--- src/rtl/writeback_unit.sv ---
// -----------------------------------------------------------------------------
// writeback_unit
//
// Writeback stage of the CPU datapath: drives the register file write port.
// One retiring instruction is accepted per handshake. Non-load instructions
// commit their result in the cycle after accept. Loads wait for the data-memory
// response, extract the addressed byte/half/word, and then commit. A load that
// never gets a response is abandoned after TIMEOUT cycles with a fault pulse.
//
// Parameters:
//   TIMEOUT      max cycles spent in WAIT_MEM before a load is abandoned (1..255)
//
// Optional feature macro:
//   WB_MISALIGN_CHECK_EN  when defined, misaligned LH/LHU/LW fault at accept
//                         instead of issuing a memory wait.
//
// Ports:
//   clk          in   system clock, rising edge
//   rst          in   asynchronous active-low reset
//   inValid      in   retiring instruction presented
//   inReady      out  unit can accept (state == IDLE)
//   inst         in   instruction word (opcode [6:0], rd [11:7], funct3 [14:12])
//   aluResult    in   ALU result / load byte address
//   pc           in   PC of the instruction
//   imm32        in   sign-extended immediate
//   memRspValid  in   load data valid (one-cycle pulse)
//   memRdata     in   aligned word containing the load address
//   regWrite     out  register-file write enable (one-cycle pulse, registered)
//   rd           out  destination register (registered, holds when no write)
//   writeData    out  write value (registered, holds when no write)
//   busy         out  high while waiting for memory
//   fault        out  one-cycle pulse: illegal funct3, timeout, misalignment
//   dbgState     out  current FSM state, for observation only
//
// Handshake: an instruction is taken on a rising edge where inValid && inReady.
// The producer must hold inst/aluResult/pc/imm32 stable while inValid is high
// and inReady is low; nothing is consumed on any other edge.
// -----------------------------------------------------------------------------
module writeback_unit #(
    parameter int unsigned TIMEOUT = 15
) (
    input  logic        clk,
    input  logic        rst,
    input  logic        inValid,
    output logic        inReady,
    input  logic [31:0] inst,
    input  logic [31:0] aluResult,
    input  logic [31:0] pc,
    input  logic [31:0] imm32,
    input  logic        memRspValid,
    input  logic [31:0] memRdata,
    output logic        regWrite,
    output logic [4:0]  rd,
    output logic [31:0] writeData,
    output logic        busy,
    output logic        fault,
    output logic [1:0]  dbgState
);

    // Opcodes
    localparam logic [6:0] OP_R     = 7'b0110011;
    localparam logic [6:0] OP_I     = 7'b0010011;
    localparam logic [6:0] OP_L     = 7'b0000011;
    localparam logic [6:0] OP_J     = 7'b1101111;
    localparam logic [6:0] OP_JALR  = 7'b1100111;
    localparam logic [6:0] OP_LUI   = 7'b0110111;
    localparam logic [6:0] OP_AUIPC = 7'b0010111;

    // Load funct3 encodings
    localparam logic [2:0] F3_LB  = 3'b000;
    localparam logic [2:0] F3_LH  = 3'b001;
    localparam logic [2:0] F3_LW  = 3'b010;
    localparam logic [2:0] F3_LBU = 3'b100;
    localparam logic [2:0] F3_LHU = 3'b101;

    // Counter value seen on the TIMEOUT-th WAIT_MEM edge.
    localparam logic [7:0] TO_LAST = 8'(TIMEOUT - 1);

    typedef enum logic [1:0] {
        IDLE     = 2'b00,
        WAIT_MEM = 2'b01
    } state_t;

    state_t      state_q;
    logic [7:0]  cnt_q;
    logic        regwrite_q;
    logic [4:0]  rd_q;
    logic [31:0] wdata_q;
    logic        fault_q;

    // Fields of the accepted load, kept for the response cycle.
    logic [4:0]  ld_rd_q;
    logic [2:0]  ld_f3_q;
    logic [1:0]  ld_off_q;

    // Decode of the presented instruction
    logic [6:0]  in_op;
    logic [4:0]  in_rd;
    logic [2:0]  in_f3;
    logic [1:0]  in_off;
    logic        is_load;
    logic        ld_illegal;
    logic        ld_misalign;

    assign in_op  = inst[6:0];
    assign in_rd  = inst[11:7];
    assign in_f3  = inst[14:12];
    assign in_off = aluResult[1:0];
    assign is_load = (in_op == OP_L);

    assign ld_illegal = (in_f3 == 3'b011) || (in_f3 == 3'b110) || (in_f3 == 3'b111);

`ifdef WB_MISALIGN_CHECK_EN
    assign ld_misalign = (((in_f3 == F3_LH) || (in_f3 == F3_LHU)) && in_off[0])
                       || ((in_f3 == F3_LW) && (in_off != 2'b00));
`else
    assign ld_misalign = 1'b0;
`endif

    // Upper instruction bits are not needed by this stage.
    logic unused_inst_bits;
    assign unused_inst_bits = ^inst[31:15];

    // Non-load commit value, selected by opcode.
    logic        nl_write_d;
    logic [31:0] nl_data_d;

    always_comb begin
        nl_write_d = 1'b0;
        nl_data_d  = 32'd0;
        case (in_op)
            OP_R, OP_I: begin
                nl_write_d = 1'b1;
                nl_data_d  = aluResult;
            end
            OP_J, OP_JALR: begin
                nl_write_d = 1'b1;
                nl_data_d  = pc + 32'd4;
            end
            OP_LUI: begin
                nl_write_d = 1'b1;
                nl_data_d  = imm32;
            end
            OP_AUIPC: begin
                nl_write_d = 1'b1;
                nl_data_d  = pc + imm32;
            end
            default: begin
                nl_write_d = 1'b0;
                nl_data_d  = 32'd0;
            end
        endcase
    end

    // Load data extraction from the response word. Halfword selection uses only
    // offset bit 1, so an unchecked odd halfword address reads its containing
    // aligned half; LW always returns the full word.
    logic [7:0]  ld_byte;
    logic [15:0] ld_half;
    logic [31:0] ld_data_d;

    always_comb begin
        ld_byte = memRdata[7:0];
        case (ld_off_q)
            2'd0:    ld_byte = memRdata[7:0];
            2'd1:    ld_byte = memRdata[15:8];
            2'd2:    ld_byte = memRdata[23:16];
            default: ld_byte = memRdata[31:24];
        endcase

        ld_half = ld_off_q[1] ? memRdata[31:16] : memRdata[15:0];

        case (ld_f3_q)
            F3_LB:   ld_data_d = {{24{ld_byte[7]}}, ld_byte};
            F3_LBU:  ld_data_d = {24'd0, ld_byte};
            F3_LH:   ld_data_d = {{16{ld_half[15]}}, ld_half};
            F3_LHU:  ld_data_d = {16'd0, ld_half};
            default: ld_data_d = memRdata;
        endcase
    end

    // Main FSM. regWrite and fault default low each cycle so they are
    // single-cycle pulses; rd/writeData only change on an actual write.
    always_ff @(posedge clk or negedge rst) begin
        if (!rst) begin
            state_q    <= IDLE;
            cnt_q      <= 8'd0;
            regwrite_q <= 1'b0;
            rd_q       <= 5'd0;
            wdata_q    <= 32'd0;
            fault_q    <= 1'b0;
            ld_rd_q    <= 5'd0;
            ld_f3_q    <= 3'd0;
            ld_off_q   <= 2'd0;
        end else begin
            regwrite_q <= 1'b0;
            fault_q    <= 1'b0;
            case (state_q)
                IDLE: begin
                    // memRspValid is ignored here: no load is outstanding.
                    if (inValid) begin
                        if (is_load) begin
                            if (ld_illegal || ld_misalign) begin
                                fault_q <= 1'b1;
                            end else begin
                                state_q  <= WAIT_MEM;
                                cnt_q    <= 8'd0;
                                ld_rd_q  <= in_rd;
                                ld_f3_q  <= in_f3;
                                ld_off_q <= in_off;
                            end
                        end else if (nl_write_d && (in_rd != 5'd0)) begin
                            regwrite_q <= 1'b1;
                            rd_q       <= in_rd;
                            wdata_q    <= nl_data_d;
                        end
                    end
                end
                WAIT_MEM: begin
                    // A response on the timeout edge takes priority.
                    if (memRspValid) begin
                        state_q <= IDLE;
                        if (ld_rd_q != 5'd0) begin
                            regwrite_q <= 1'b1;
                            rd_q       <= ld_rd_q;
                            wdata_q    <= ld_data_d;
                        end
                    end else if (cnt_q == TO_LAST) begin
                        state_q <= IDLE;
                        fault_q <= 1'b1;
                    end else begin
                        cnt_q <= cnt_q + 8'd1;
                    end
                end
                default: begin
                    state_q <= IDLE;
                end
            endcase
        end
    end

    assign inReady   = (state_q == IDLE);
    assign busy      = (state_q == WAIT_MEM);
    assign regWrite  = regwrite_q;
    assign rd        = rd_q;
    assign writeData = wdata_q;
    assign fault     = fault_q;
    assign dbgState  = state_q;

endmodule

--- config.mk ---
export PLATFORM = asap7
export DESIGN_NAME = writeback_unit
export DESIGN_NICKNAME = d
export VERILOG_FILES = /design/src/rtl/writeback_unit.sv
export SDC_FILE = /design/constraint.sdc
export NUM_CORES = 1
export LEC_CHECK = 0
export CORE_UTILIZATION = 50
export CORNER = BC
export DETAILED_ROUTE_END_ITERATION = 8
export DONT_BUFFER_PORTS = 1
export HOLD_SLACK_MARGIN = 5.0
export PLACE_DENSITY = 0.7
export REMOVE_ABC_BUFFERS = 1
export SYNTH_ARGS = -nofsm -noshare
export SYNTH_HDL_FRONTEND = slang
export SYNTH_SLANG_ARGS = --single-unit
--- constraint.sdc ---
# times in ps, capacitances in fF
create_clock -name clk -period 290 [get_ports clk]
set_input_delay 58 -clock clk [delete_from_list [all_inputs] [get_ports clk]]
set_output_delay 58 -clock clk [all_outputs]
set_load 2 [all_outputs]
Word level (Yosys, flattened, before mapping). Cells that the tools add are included. W data, S select, Z words.

Register bits: 59. Input port bits: 164.

Add/sub/neg operators: 3. Eq/ne operators: 27. Muxes and demuxes: 41. Bitwise operators: 1. Reduce and logical (&&, ||, !) cells: 16.

Operator list (count): $pmux W32 S4 (2); $mux W32 (5); $pmux W32 S2 (1); $mux W8 (5); $add A32 B3 Y32 const B (1); $add A32 B32 Y32 (1); $mux W5 (5); $pmux W8 S3 (1); $mux W16 (1); $pmux W8 S2 (1); $eq A7 B5 Y1 const B (2); $eq A7 B6 Y1 const B (2); $eq A7 B7 Y1 const B (2); $eq A3 B3 Y1 const B (4); $ne A2 B2 Y1 const B (6); $reduce_and A6 Y1 (2); $mux W1 (11); $mux W2 (5); $pmux W5 S2 (1); $reduce_bool A5 Y1 (2); $add A8 B1 Y8 const B (1); $eq A8 B4 Y1 const B (1); $reduce_and A4 Y1 (2); $eq A7 B2 Y1 const B (1); 16 further kinds (23).

Longest topological paths before layout. Gate-level depths: netlist of run 1.

Depth in word-level cells: 8. Depth in mapped cells: 11. Mapped depth without buffers: 10.

Least setup slack after synthesis of run 1. No wires, ideal clock.

Path kind: input -> register. From: input pc[12]. To: register wdata_q[29] (netlist: writeData[29]). Setup time: 5.7 ps. Arrival: 291.1 ps. Required time: 284.3 ps. Path slack: -6.8 ps. Stages on the path: 10. Buffers on the path: 1. Path through: BUFx4f AND4x2 AND5x2 AND3x4 AND3x1 AND2x2 XNOR2x2 AO221x1 OR4x1 AO32x1.

Cells in the longest elaborated chain, start to end: 6. Elaborated cells on any way between the ends: 7. Those cells by class: add/sub (2); mux (5).

Ends and longest elaborated chain: start: declaration (RTL line 48) `input logic [31:0] pc,`; $add A32 B32 Y32 / $add A32 B3 Y32 (equally long branches) (RTL line 146, 138); $pmux W32 S4 * (RTL line 131) `case (in_op)`; $mux W32 * (RTL line 212) `end else if (nl_write_d && (in_rd != 5'd0)) begin`; $mux W32 * (RTL line 202) `if (is_load) begin`; $mux W32 * (RTL line 201) `if (inValid) begin`; $pmux W32 S2 * (RTL line 198) `case (state_q)`; end signal: assignment (RTL line 215) `wdata_q <= nl_data_d;`; end signal: assignment (RTL line 226) `wdata_q <= ld_data_d;`; end: declaration (RTL line 88) `logic [31:0] wdata_q;`.

Mark *: on every way between the ends. The rest lies on a longest branch, timed or not. The select of a mux whose other input is x is not followed. A chain may end at the register's enable or synchronous reset.

Final worst setup path of run 1.
From: register ld_off_q[1]. To: register wdata_q[31] (netlist: writeData[31]).

Cells in the longest elaborated chain, start to end: 6. Elaborated cells on any way between the ends: 9. Those cells by class: eq/ne (2); mux (6); reduce/logical (1).

Ends and longest elaborated chain: start: declaration (RTL line 94) `logic [1:0] ld_off_q;`; start signal: assignment (RTL line 210) `ld_off_q <= in_off;`; $eq A2 B2 Y1 (tied with other cells) (RTL line 164) `case (ld_off_q)`; $pmux W8 S3 (RTL line 164); $pmux W32 S4 * (RTL line 173) `case (ld_f3_q)`; $mux W32 * (RTL line 223) `if (ld_rd_q != 5'd0) begin`; $mux W32 * (RTL line 221) `if (memRspValid) begin`; $pmux W32 S2 * (RTL line 198).

Marks and branches as above.

==> results of run 1 <==
==> logic make-up after synthesis <==
family	count (synthesis)	share of synthesized area
AOI/OAI and AO/OA	291	0.3124
DFF	58	0.1985
buffers and inverters	155	0.08702
and+or+nand+nor	281	0.2388
other	2	0.0007899
xor gates and xnor gates	91	0.1322
adders and majority gates	25	0.03028
==> per-stage QoR <==
stage,total power [mW],utilization,cells,area (um^2),setup slack (ps)
finish,1.021,0.5331,1045,115.4,31.77
CTS,1.021,0.5331,1045,115.4,33.75
global route,1.049,0.5331,1045,115.4,24.29
global placement,0.7303,0.5233,1029,113.3,-2.925
floorplan,0.6849,-,893,107.5,-51.96
detailed placement,0.7326,0.5233,1029,113.3,-3.910
==> power breakdown <==
part	internal [mW]	switching, mW	total, mW	leakage [nW]
registers	0.286	0.0245	0.311	6.56
logic	0.225	0.199	0.424	65.8
clock network	0.178	0.108	0.286	1.72
total	0.689	0.332	1.02	74.0
==> cells in the final DEF (no fill, tap or decap), drive strengths merged, types with 41 or more instances in the layout <==
cell,n
AND2,75
AND3,56
AO21,90
AO221,78
BUF,44
DFFASRHQN,58
INV,88
NAND2,55
OA211,41
TIEHI,58
XOR2,54
==> cell usage after synthesis (11+ instances only) <==
master | instances | area, um^2
AND2x2 | 74 | 6.474
AND3x1 | 54 | 4.724
AND4x1 | 14 | 1.429
AO21x1 | 90 | 7.873
AO221x1 | 77 | 11.23
AOI21x1 | 17 | 1.983
BUFx2 | 49 | 3.572
DFFASRHQNx1 | 58 | 21.99
INVx1 | 87 | 3.805
MAJx2 | 24 | 3.149
NAND2x1 | 54 | 4.724
NOR2x1 | 15 | 1.312
OA211x2 | 41 | 4.782
OA21x2 | 28 | 2.858
OR2x2 | 19 | 1.662
OR3x1 | 12 | 1.050
OR4x1 | 11 | 1.123
XNOR2x2 | 34 | 5.453
XOR2x2 | 54 | 8.661
==> flip-flops by register name, summed over array words and instances, names as in the netlist <==
name and count:
fault 1, dbgState 1, cnt_q 8, writeData 32, rd 5, regWrite 1
ld_off_q 2, ld_rd_q 5, ld_f3_q 3
==> what timing repair did <==
item	CTS	global route
hold endpoints to repair	58	0
hold buffers	1	0
resized for setup	0	0
==> area by class of cell <==
type | count | area [um^2] | area share
inverters | 88 | 3.922 | 0.03398
repair buffers | 29 | 2.697 | 0.02337
tie cells | 59 | 2.581 | 0.02236
flip-flops and latches | 58 | 21.99 | 0.1905
well taps | 108 | 3.149 | 0.02729
multi-input cells | 688 | 79.04 | 0.6848
clock buffers | 15 | 2.041 | 0.01769
==> how the worst min path moves through the flow <==
stage                             start            end  depth (start not counted)
after floorplan           writeData[23]  writeData[23]                          1
after global placement    writeData[23]  writeData[23]                          1
after detailed placement  writeData[23]  writeData[23]                          1
after CTS                  aluResult[0]    ld_off_q[0]                          1
after global routing       aluResult[0]    ld_off_q[0]                          1
final                      aluResult[0]    ld_off_q[0]                          1
==> routing by layer <==
| metal | wire (um) | global-route usage | vias to the layer above |
|---|---|---|---|
| M7 | 0 | 0 | - |
| M6 | 0 | 0 | 0 |
| M5 | 163 | 0.03744 | 0 |
| M4 | 446 | 0.04926 | 131 |
| M3 | 1381 | 0.2384 | 805 |
| M2 | 993 | 0.2707 | 4820 |
| M1 | - | - | 3273 |
==> impl_metrics.toml, run 1 <==
[logic_synthesis]
syn_area_per_cell_um2 = 0.1226
synth_cell_types = 50
synth_flop_cell = "DFFASRHQNx1"
synth-seq-cells = 58
netlist_instances = 903
synthArstFlopShare = 1.000
ys_seq_area_frac = 0.1985
yosys_warnings = 1
syn_area_um2 = 110.8

[critical_path]
cp_max_fo = 12
reg2reg_depth = 10
worst-path-buf-inv = 1
max_stage_delay_ps = 61
critical_path_arrival_ps = 300
cp-endpoint = "writeData[31]"
critPathTopFamily = "compound AO/OA/AOI/OAI gates"
r2r_slack_ps = 32
worstReg2RegStart = "ld_off_q[1]"
reg2reg_to = "writeData[31]"
cp_slowest_cell = "DFFASRHQNx1"
crit_cells = 10
crit_required_ps = 332
startpoint = "ld_off_q[1]"
critical_path_class = "register to register"
cp-end-kind = "register"
startpoint_type = "register"
path_cells = "AND2x2, AO21x1, NAND2x1, AOI21x1, AO21x1, NOR2x1, BUFx3, OA21x2, NOR2x1, AO22x2"

[timing]
worst_slew_pin_slew_ps = 222.6
slew_headroom = 0.3045
hold_viol_final = 0
timing.final.crit_share = 0.8904
clock_skew_ps = 2.521
fmax_ghz = 3.873
drv_slew = 0
min_period_ps = 258.2
rsz0062_at_grt = "no"
finalSetupTns_ps = 0
setup_viol = 0
worst_hold_slack_ps = 14.16

[global_routing]
grt_pass1_vias = 7726
grt_pass1_wl_um = 4337
track_usage = 0.1217
grt_max_degree = 59
grt-ovfl-total = 0

[cts]
cts_sinks = 58
clkTransAtPathRegs_ps = 15
root_buffer = "BUFx4"
cts_tree = "built"
cts_buffer_depth = 2
cts_setup_buffers = 0
cts_max_level = 3
cts_buffers = 9
clock_latency_ps = 45

[drt]
viasPerCell = 8.640
first_pass_iters = 4
drtIter0Drc = 270
post_drt_wl_per_cell_um = 2.856
ant_nets = 0
totalWireLength_um = 2984
drc = 0
num_vias = 9029

[final_layout]
antenna_cells = 0
fillers = 1200
drive_above_1_share = 0.3639
area_growth_pct = 4.212
layout.nets = 1098

[floorplan]
die_h_um = 16.88
dieArea_um2 = 285.0
coreArea_um2 = 216.5
rows = 54
io-pin-count = 207
start_util = 0.5115
die_w_um = 16.88

[power_and_ir_drop]
irDropWorstVdd_mv = 4.116
p_leak_nw = 74.05
p_per_area_nw_per_um2 = 8845

[place]
port_buffers = 0
place_hpwl_um = 2378
gp_congestion = 0.6010

[hold_path]
worstHoldPathType = "primary input to register"

[run_status]
status = "complete, no violations"

[job]
drv_cap = 0
Note: power is estimated with default switching activity, not from simulation.
==> run 2, diff against run 1 <==
- ABC_AREA: unset -> 1
==> impl_metrics.toml, run 2 <==
[power_and_ir_drop]
seqPwrFrac = 0.275
irDropWorstVdd_mv = 4.225
clkPwrFrac = 0.263
p_per_area_nw_per_um2 = 7363
power.net_switching_mw = 0.4091
intPower_mw = 0.5510
combPwrFrac = 0.463
p_leak_nw = 77.35
p_total_mw = 0.9602
p_sw_frac = 0.4261

[cts]
cts_buffers = 9
clkTransAtPathRegs_ps = 17
clock_latency_ps = 47
cts_buffer_depth = 2
cts_sinks = 58
root_buffer = "BUFx4"
cts_resized = 0
cts_tree = "built"
cts_max_level = 3

[global_routing]
m3_usage = 0.2378
track_usage = 0.1198
grt_pass1_wl_um = 4820
grt-ovfl-total = 0
busiest_layer = "M2"
grtUsagem2 = 0.2744
grt_max_degree = 59
m4_usage = 0.03935
grt_pass1_vias = 8775

[floorplan]
rows = 58
start_util = 0.5070
dieArea_um2 = 317.7
io-pin-count = 207
coreArea_um2 = 246.9
die_w_um = 17.82
die_h_um = 17.82

[critical_path]
crit_top_cell = "NAND2x1"
crit_required_ps = 323
max_stage_delay_ps = 44
r2r_slack_ps = 50
cp_max_fo = 16
cp-end-kind = "register"
startpoint_type = "register"
path_cells = "BUFx3, AND2x2, AOI21x1, INVx1, AO22x1, NAND2x1, AND2x4, NAND2x2, AO21x1, NAND2x1, OAI21x1"
critical_path_arrival_ps = 274
critical_path_class = "register to register"
critPathTopFamily = "simple AND/OR/NAND/NOR gates"
cp_slowest_cell = "DFFASRHQNx1"
worst-path-buf-inv = 2

[place]
port_buffers = 0
place_hpwl_um = 2693
gp_congestion = 0.5893

[run_status]
status = "complete, no violations"

[final_layout]
layout.nets = 1308
area_growth_pct = 4.158
largest_reg_flops = 32
final_common_cell = "INVx1"
drive_above_1_share = 0.1908
antenna_cells = 0
fillers = 1416
layout.cells.most_common_list = "INVx1, NAND2x1, OAI21x1"

[logic_synthesis]
ys_seq_area_frac = 0.1756
syn_area_um2 = 125.2
yosys-top-cells-count = "INVx1, NAND2x1, OAI21x1"
yosys-top-cells-area = "DFFASRHQNx1, NAND2x1, OAI21x1"
synthArstFlopShare = 1.000
synth_top_area_share = 0.1756
synth.most_common_cell = "INVx1"
yosys_warnings = 1
synth-seq-cells = 58
synth_flop_cell = "DFFASRHQNx1"
syn_area_per_cell_um2 = 0.1129
synth_cell_types = 43
netlist_instances = 1109
synth_top_area_cell = "DFFASRHQNx1"

[timing]
timing.final.crit_share = 0.8282
min_period_ps = 240.2
fmax_ghz = 4.164
drv_slew = 0
slew_headroom = 0.2549
finalSetupTns_ps = 0
rsz0062_at_grt = "no"
worst_slew_pin_slew_ps = 238.4
clock_skew_ps = 3.093
setup_viol = 0
worst_hold_slack_ps = 13.42
hold_viol_final = 0

[job]
drv_cap = 0

[drt]
totalWireLength_um = 3209
post_drt_wl_per_cell_um = 2.539
first_pass_iters = 4
wl_m2_um = 1113
wl_m3_um = 1511
ant_nets = 0
wl_m4_um = 436
drtIter0Drc = 134
viasPerCell = 7.757
num_vias = 9805
drc = 0

[hold_path]
worstHoldPathType = "primary input to register"
## run 2: area by class of cell
cell class              instances  area (um^2)  area share
flip-flops and latches         58        21.99      0.1686
well taps                     116        3.383     0.02594
clock inverters                 5       0.4374    0.003354
repair buffers                 22        2.260     0.01733
tie cells                      59        2.581     0.01979
inverters                     163        7.217     0.05534
clock buffers                  11        1.327     0.01017
multi-input cells             830        91.21      0.6995
## run 2: repair_timing
action	4_1_cts	5_1_grt
hold buffers	1	0
endpoints found under the hold margin	58	0
endpoints found under the setup margin	0	0
setup buffers	0	0
## run 2: final timing paths
path | from | endpoint | depth (start not counted)
setup / recovery | ld_off_q[1] | writeData[29] | 11
hold / removal | inst[8] | ld_rd_q[1] | 1
setup reg to reg | ld_off_q[1] | writeData[29] | 11
hold reg to reg | writeData[5] | writeData[5] | 1
max in group asynchronous | rst | ld_rd_q[0] | 1
min in group asynchronous | rst | writeData[17] | 1
## run 2: layer usage
| layer | vias up | part of all wire |
|---|---|---|
| M1 | 3672 | - |
| M2 | 5300 | 0.35 |
| M3 | 703 | 0.47 |
| M4 | 130 | 0.14 |
| M5 | 0 | 0.046 |
| M6 | 0 | 0 |
| M7 | - | 0 |
## run 2: cells by family (layout without fill, tap and decap cells)
logic type	count (synthesis)	after routing	synth area share
other	2	59	0.0006987
adders and majority gates	6	6	0.006871
AOI/OAI and AO/OA	374	374	0.3476
buffers and inverters	219	201	0.09514
DFF	58	58	0.1756
and+or+nand+nor	384	384	0.2895
xor gates and xnor gates	66	66	0.08455
## run 2: stage by stage
stage	util	setup slack [ps]	std cells	cell area, um^2
after floorplan	-	-223.5	1110	123.0
after global placement	0.5207	21.62	1247	128.6
after detailed placement	0.5207	21.36	1247	128.6
after CTS	0.5281	52.69	1264	130.4
after global routing	0.5281	42.58	1264	130.4
final	0.5281	49.82	1264	130.4
## run 2: power groups by stage
stage	Combinational (mW)	Clock (mW)	Sequential, mW
3_3_place_gp	0.433	0	0.268
2_1_floorplan	0.396	0	0.268
5_1_grt	0.463	0.260	0.265
4_1_cts	0.444	0.251	0.264
3_5_place_dp	0.436	0	0.269
6_report	0.444	0.252	0.264
==> run 3, diff against run 2 <==
- clock period: 290 -> 200 ps (I/O delays scaled with it)
==> impl_metrics.toml, run 3 (same netlist as run 2, synthesis figures left out) <==
[run_status]
violations = "negative setup slack"
status = "finished, violations left"

[power_and_ir_drop]
seqPwrFrac = 0.244
irDropWorstVdd_mv = 6.189
p_leak_nw = 95.10
p_total_mw = 1.529
combPwrFrac = 0.513
clkPwrFrac = 0.243
power.net_switching_mw = 0.5977
intPower_mw = 0.9313
p_sw_frac = 0.3909
p_per_area_nw_per_um2 = 10440

[critical_path]
cp_max_fo = 6
worstReg2RegStart = "ld_off_q[1]"
r2r_slack_ps = -22
crit_required_ps = 242
critical_path_arrival_ps = 263
cp-end-kind = "register"
reg2reg_depth = 10
cp-endpoint = "writeData[29]"
reg2reg_to = "writeData[29]"
startpoint = "ld_off_q[1]"
critical_path_class = "register to register"
startpoint_type = "register"

[final_layout]
stdcell_count = 1436
largest_reg_flops = 32
drive_above_1_share = 0.3023
area_growth_pct = 17.00
layout.nets = 1481
fillers = 1386
final_common_cell = "BUFx3"
fin_util = 0.5932
layout.cells.most_common_list = "BUFx3, INVx1, NAND2x1"
antenna_cells = 0
final_design_area_no_fill_um2 = 146.5

[global_routing]
track_usage = 0.1276
grt_pass1_wl_um = 5138
grt_max_degree = 59
grt_pass1_vias = 9583
grt-ovfl-total = 0

[cts]
cts_buffer_depth = 2
clkTransAtPathRegs_ps = 15
root_buffer = "BUFx4"
clock_latency_ps = 47
cts_max_level = 3
cts_buffers = 9
cts_tree = "built"
cts_sinks = 58

[place]
port_buffers = 0
pre_cts_ws_ps = -35.69
placed_area_um2 = 141.8
gp_congestion = 0.6105
place_hpwl_um = 2912
dp_cells = 1393

[timing]
min_period_ps = 221.6
worst_slew_pin_slew_ps = 206.8
slew_headroom = 0.3537
fmax_ghz = 4.513
timing.final.crit_share = 1.108
hold_viol_final = 0
clock_skew_ps = 3.448
rsz0062_at_grt = "yes"
fin_ws_ps = -21.60
worst_hold_slack_ps = 4.860
setup_viol = 31
finalSetupTns_ps = -483.6
drv_slew = 0

[drt]
viasPerCell = 7.393
totalWireLength_um = 3463
num_vias = 10620
drc = 0
first_pass_iters = 4
ant_nets = 0
drtIter0Drc = 214
post_drt_wl_per_cell_um = 2.412

[floorplan]
io-pin-count = 207
die_h_um = 17.82
start_util = 0.5070
coreArea_um2 = 246.9
dieArea_um2 = 317.7
rows = 58
die_w_um = 17.82

[hold_path]
worstHoldPathType = "primary input to register"
min_from = "inst[8]"

[job]
drv_cap = 0
==> run 3: cell types whose count changed in the layout (fill, tap and decap cells not counted), sizes merged <==
cell	previous run	this run
NAND2	156	157
BUF	33	208
INV	168	164
==> run 3: worst min-delay path by stage <==
stage / end / slack, ps / cells after the start
2_1_floorplan: cnt_q[0] / 23 / 0
3_3_place_gp: writeData[22] / 27 / 0
3_5_place_dp: writeData[27] / 25 / 0
4_1_cts: ld_off_q[0] / 5 / 2
5_1_grt: writeData[29] / 5 / 4
6_report: rd[1] / 5 / 3
==> run 3: power by group through the flow <==
stage          combinational, mW  clock, mW  sequential [mW]
2_1_floorplan              0.574          0            0.388
3_5_place_dp               0.754          0            0.381
4_1_cts                    0.774      0.373            0.374
5_1_grt                    0.814      0.386            0.376
6_report                   0.784      0.371            0.374
3_3_place_gp               0.749          0            0.381
==> run 3: cell type report <==
cell class                 count  area (um^2)  share of cell area
timing repair buffer         194        17.93              0.1224
tie                           59        2.581             0.01762
multi-input combinational    831        91.52              0.6248
tap                          116        3.383             0.02309
clock inverter                 1      0.07290           0.0004977
inverter                     163        7.305             0.04987
clock buffer                  14        1.706             0.01165
sequential                    58        21.99              0.1501
==> run 3: metal layers <==
| layer | wire (um) | up-vias | track usage | share of wire |
|---|---|---|---|---|
| M3 | 1643 | 764 | 0.2558 | 0.47 |
| M5 | 154 | 0 | 0.03436 | 0.044 |
| M7 | 0 | - | 0 | 0 |
| M6 | 0 | 0 | 0 | 0 |
| M4 | 480 | 134 | 0.04460 | 0.14 |
| M2 | 1184 | 5699 | 0.2877 | 0.34 |
| M1 | - | 4019 | - | - |
==> run 3: critical path, stage by stage (launching register included) <==
cell	delay, ps
DFFASRHQNx1	56
BUFx3	22
AND2x4	14
AO21x1	18
AO22x2	22
NAND2x1	12
AND2x4	19
NAND2x2	11
AO21x1	21
NAND2x1	12
OAI21x1	7
==> run 3: what timing repair did <==
item | 4_1_cts | 5_1_grt
resized for setup | 6 | 15
hold endpoints to repair | 70 | 3
hold buffers | 12 | 3
pin swaps | 18 | 6
setup buffers | 1 | 10
endpoints found under the setup margin | 27 | 34
gates cloned | 1 | 1
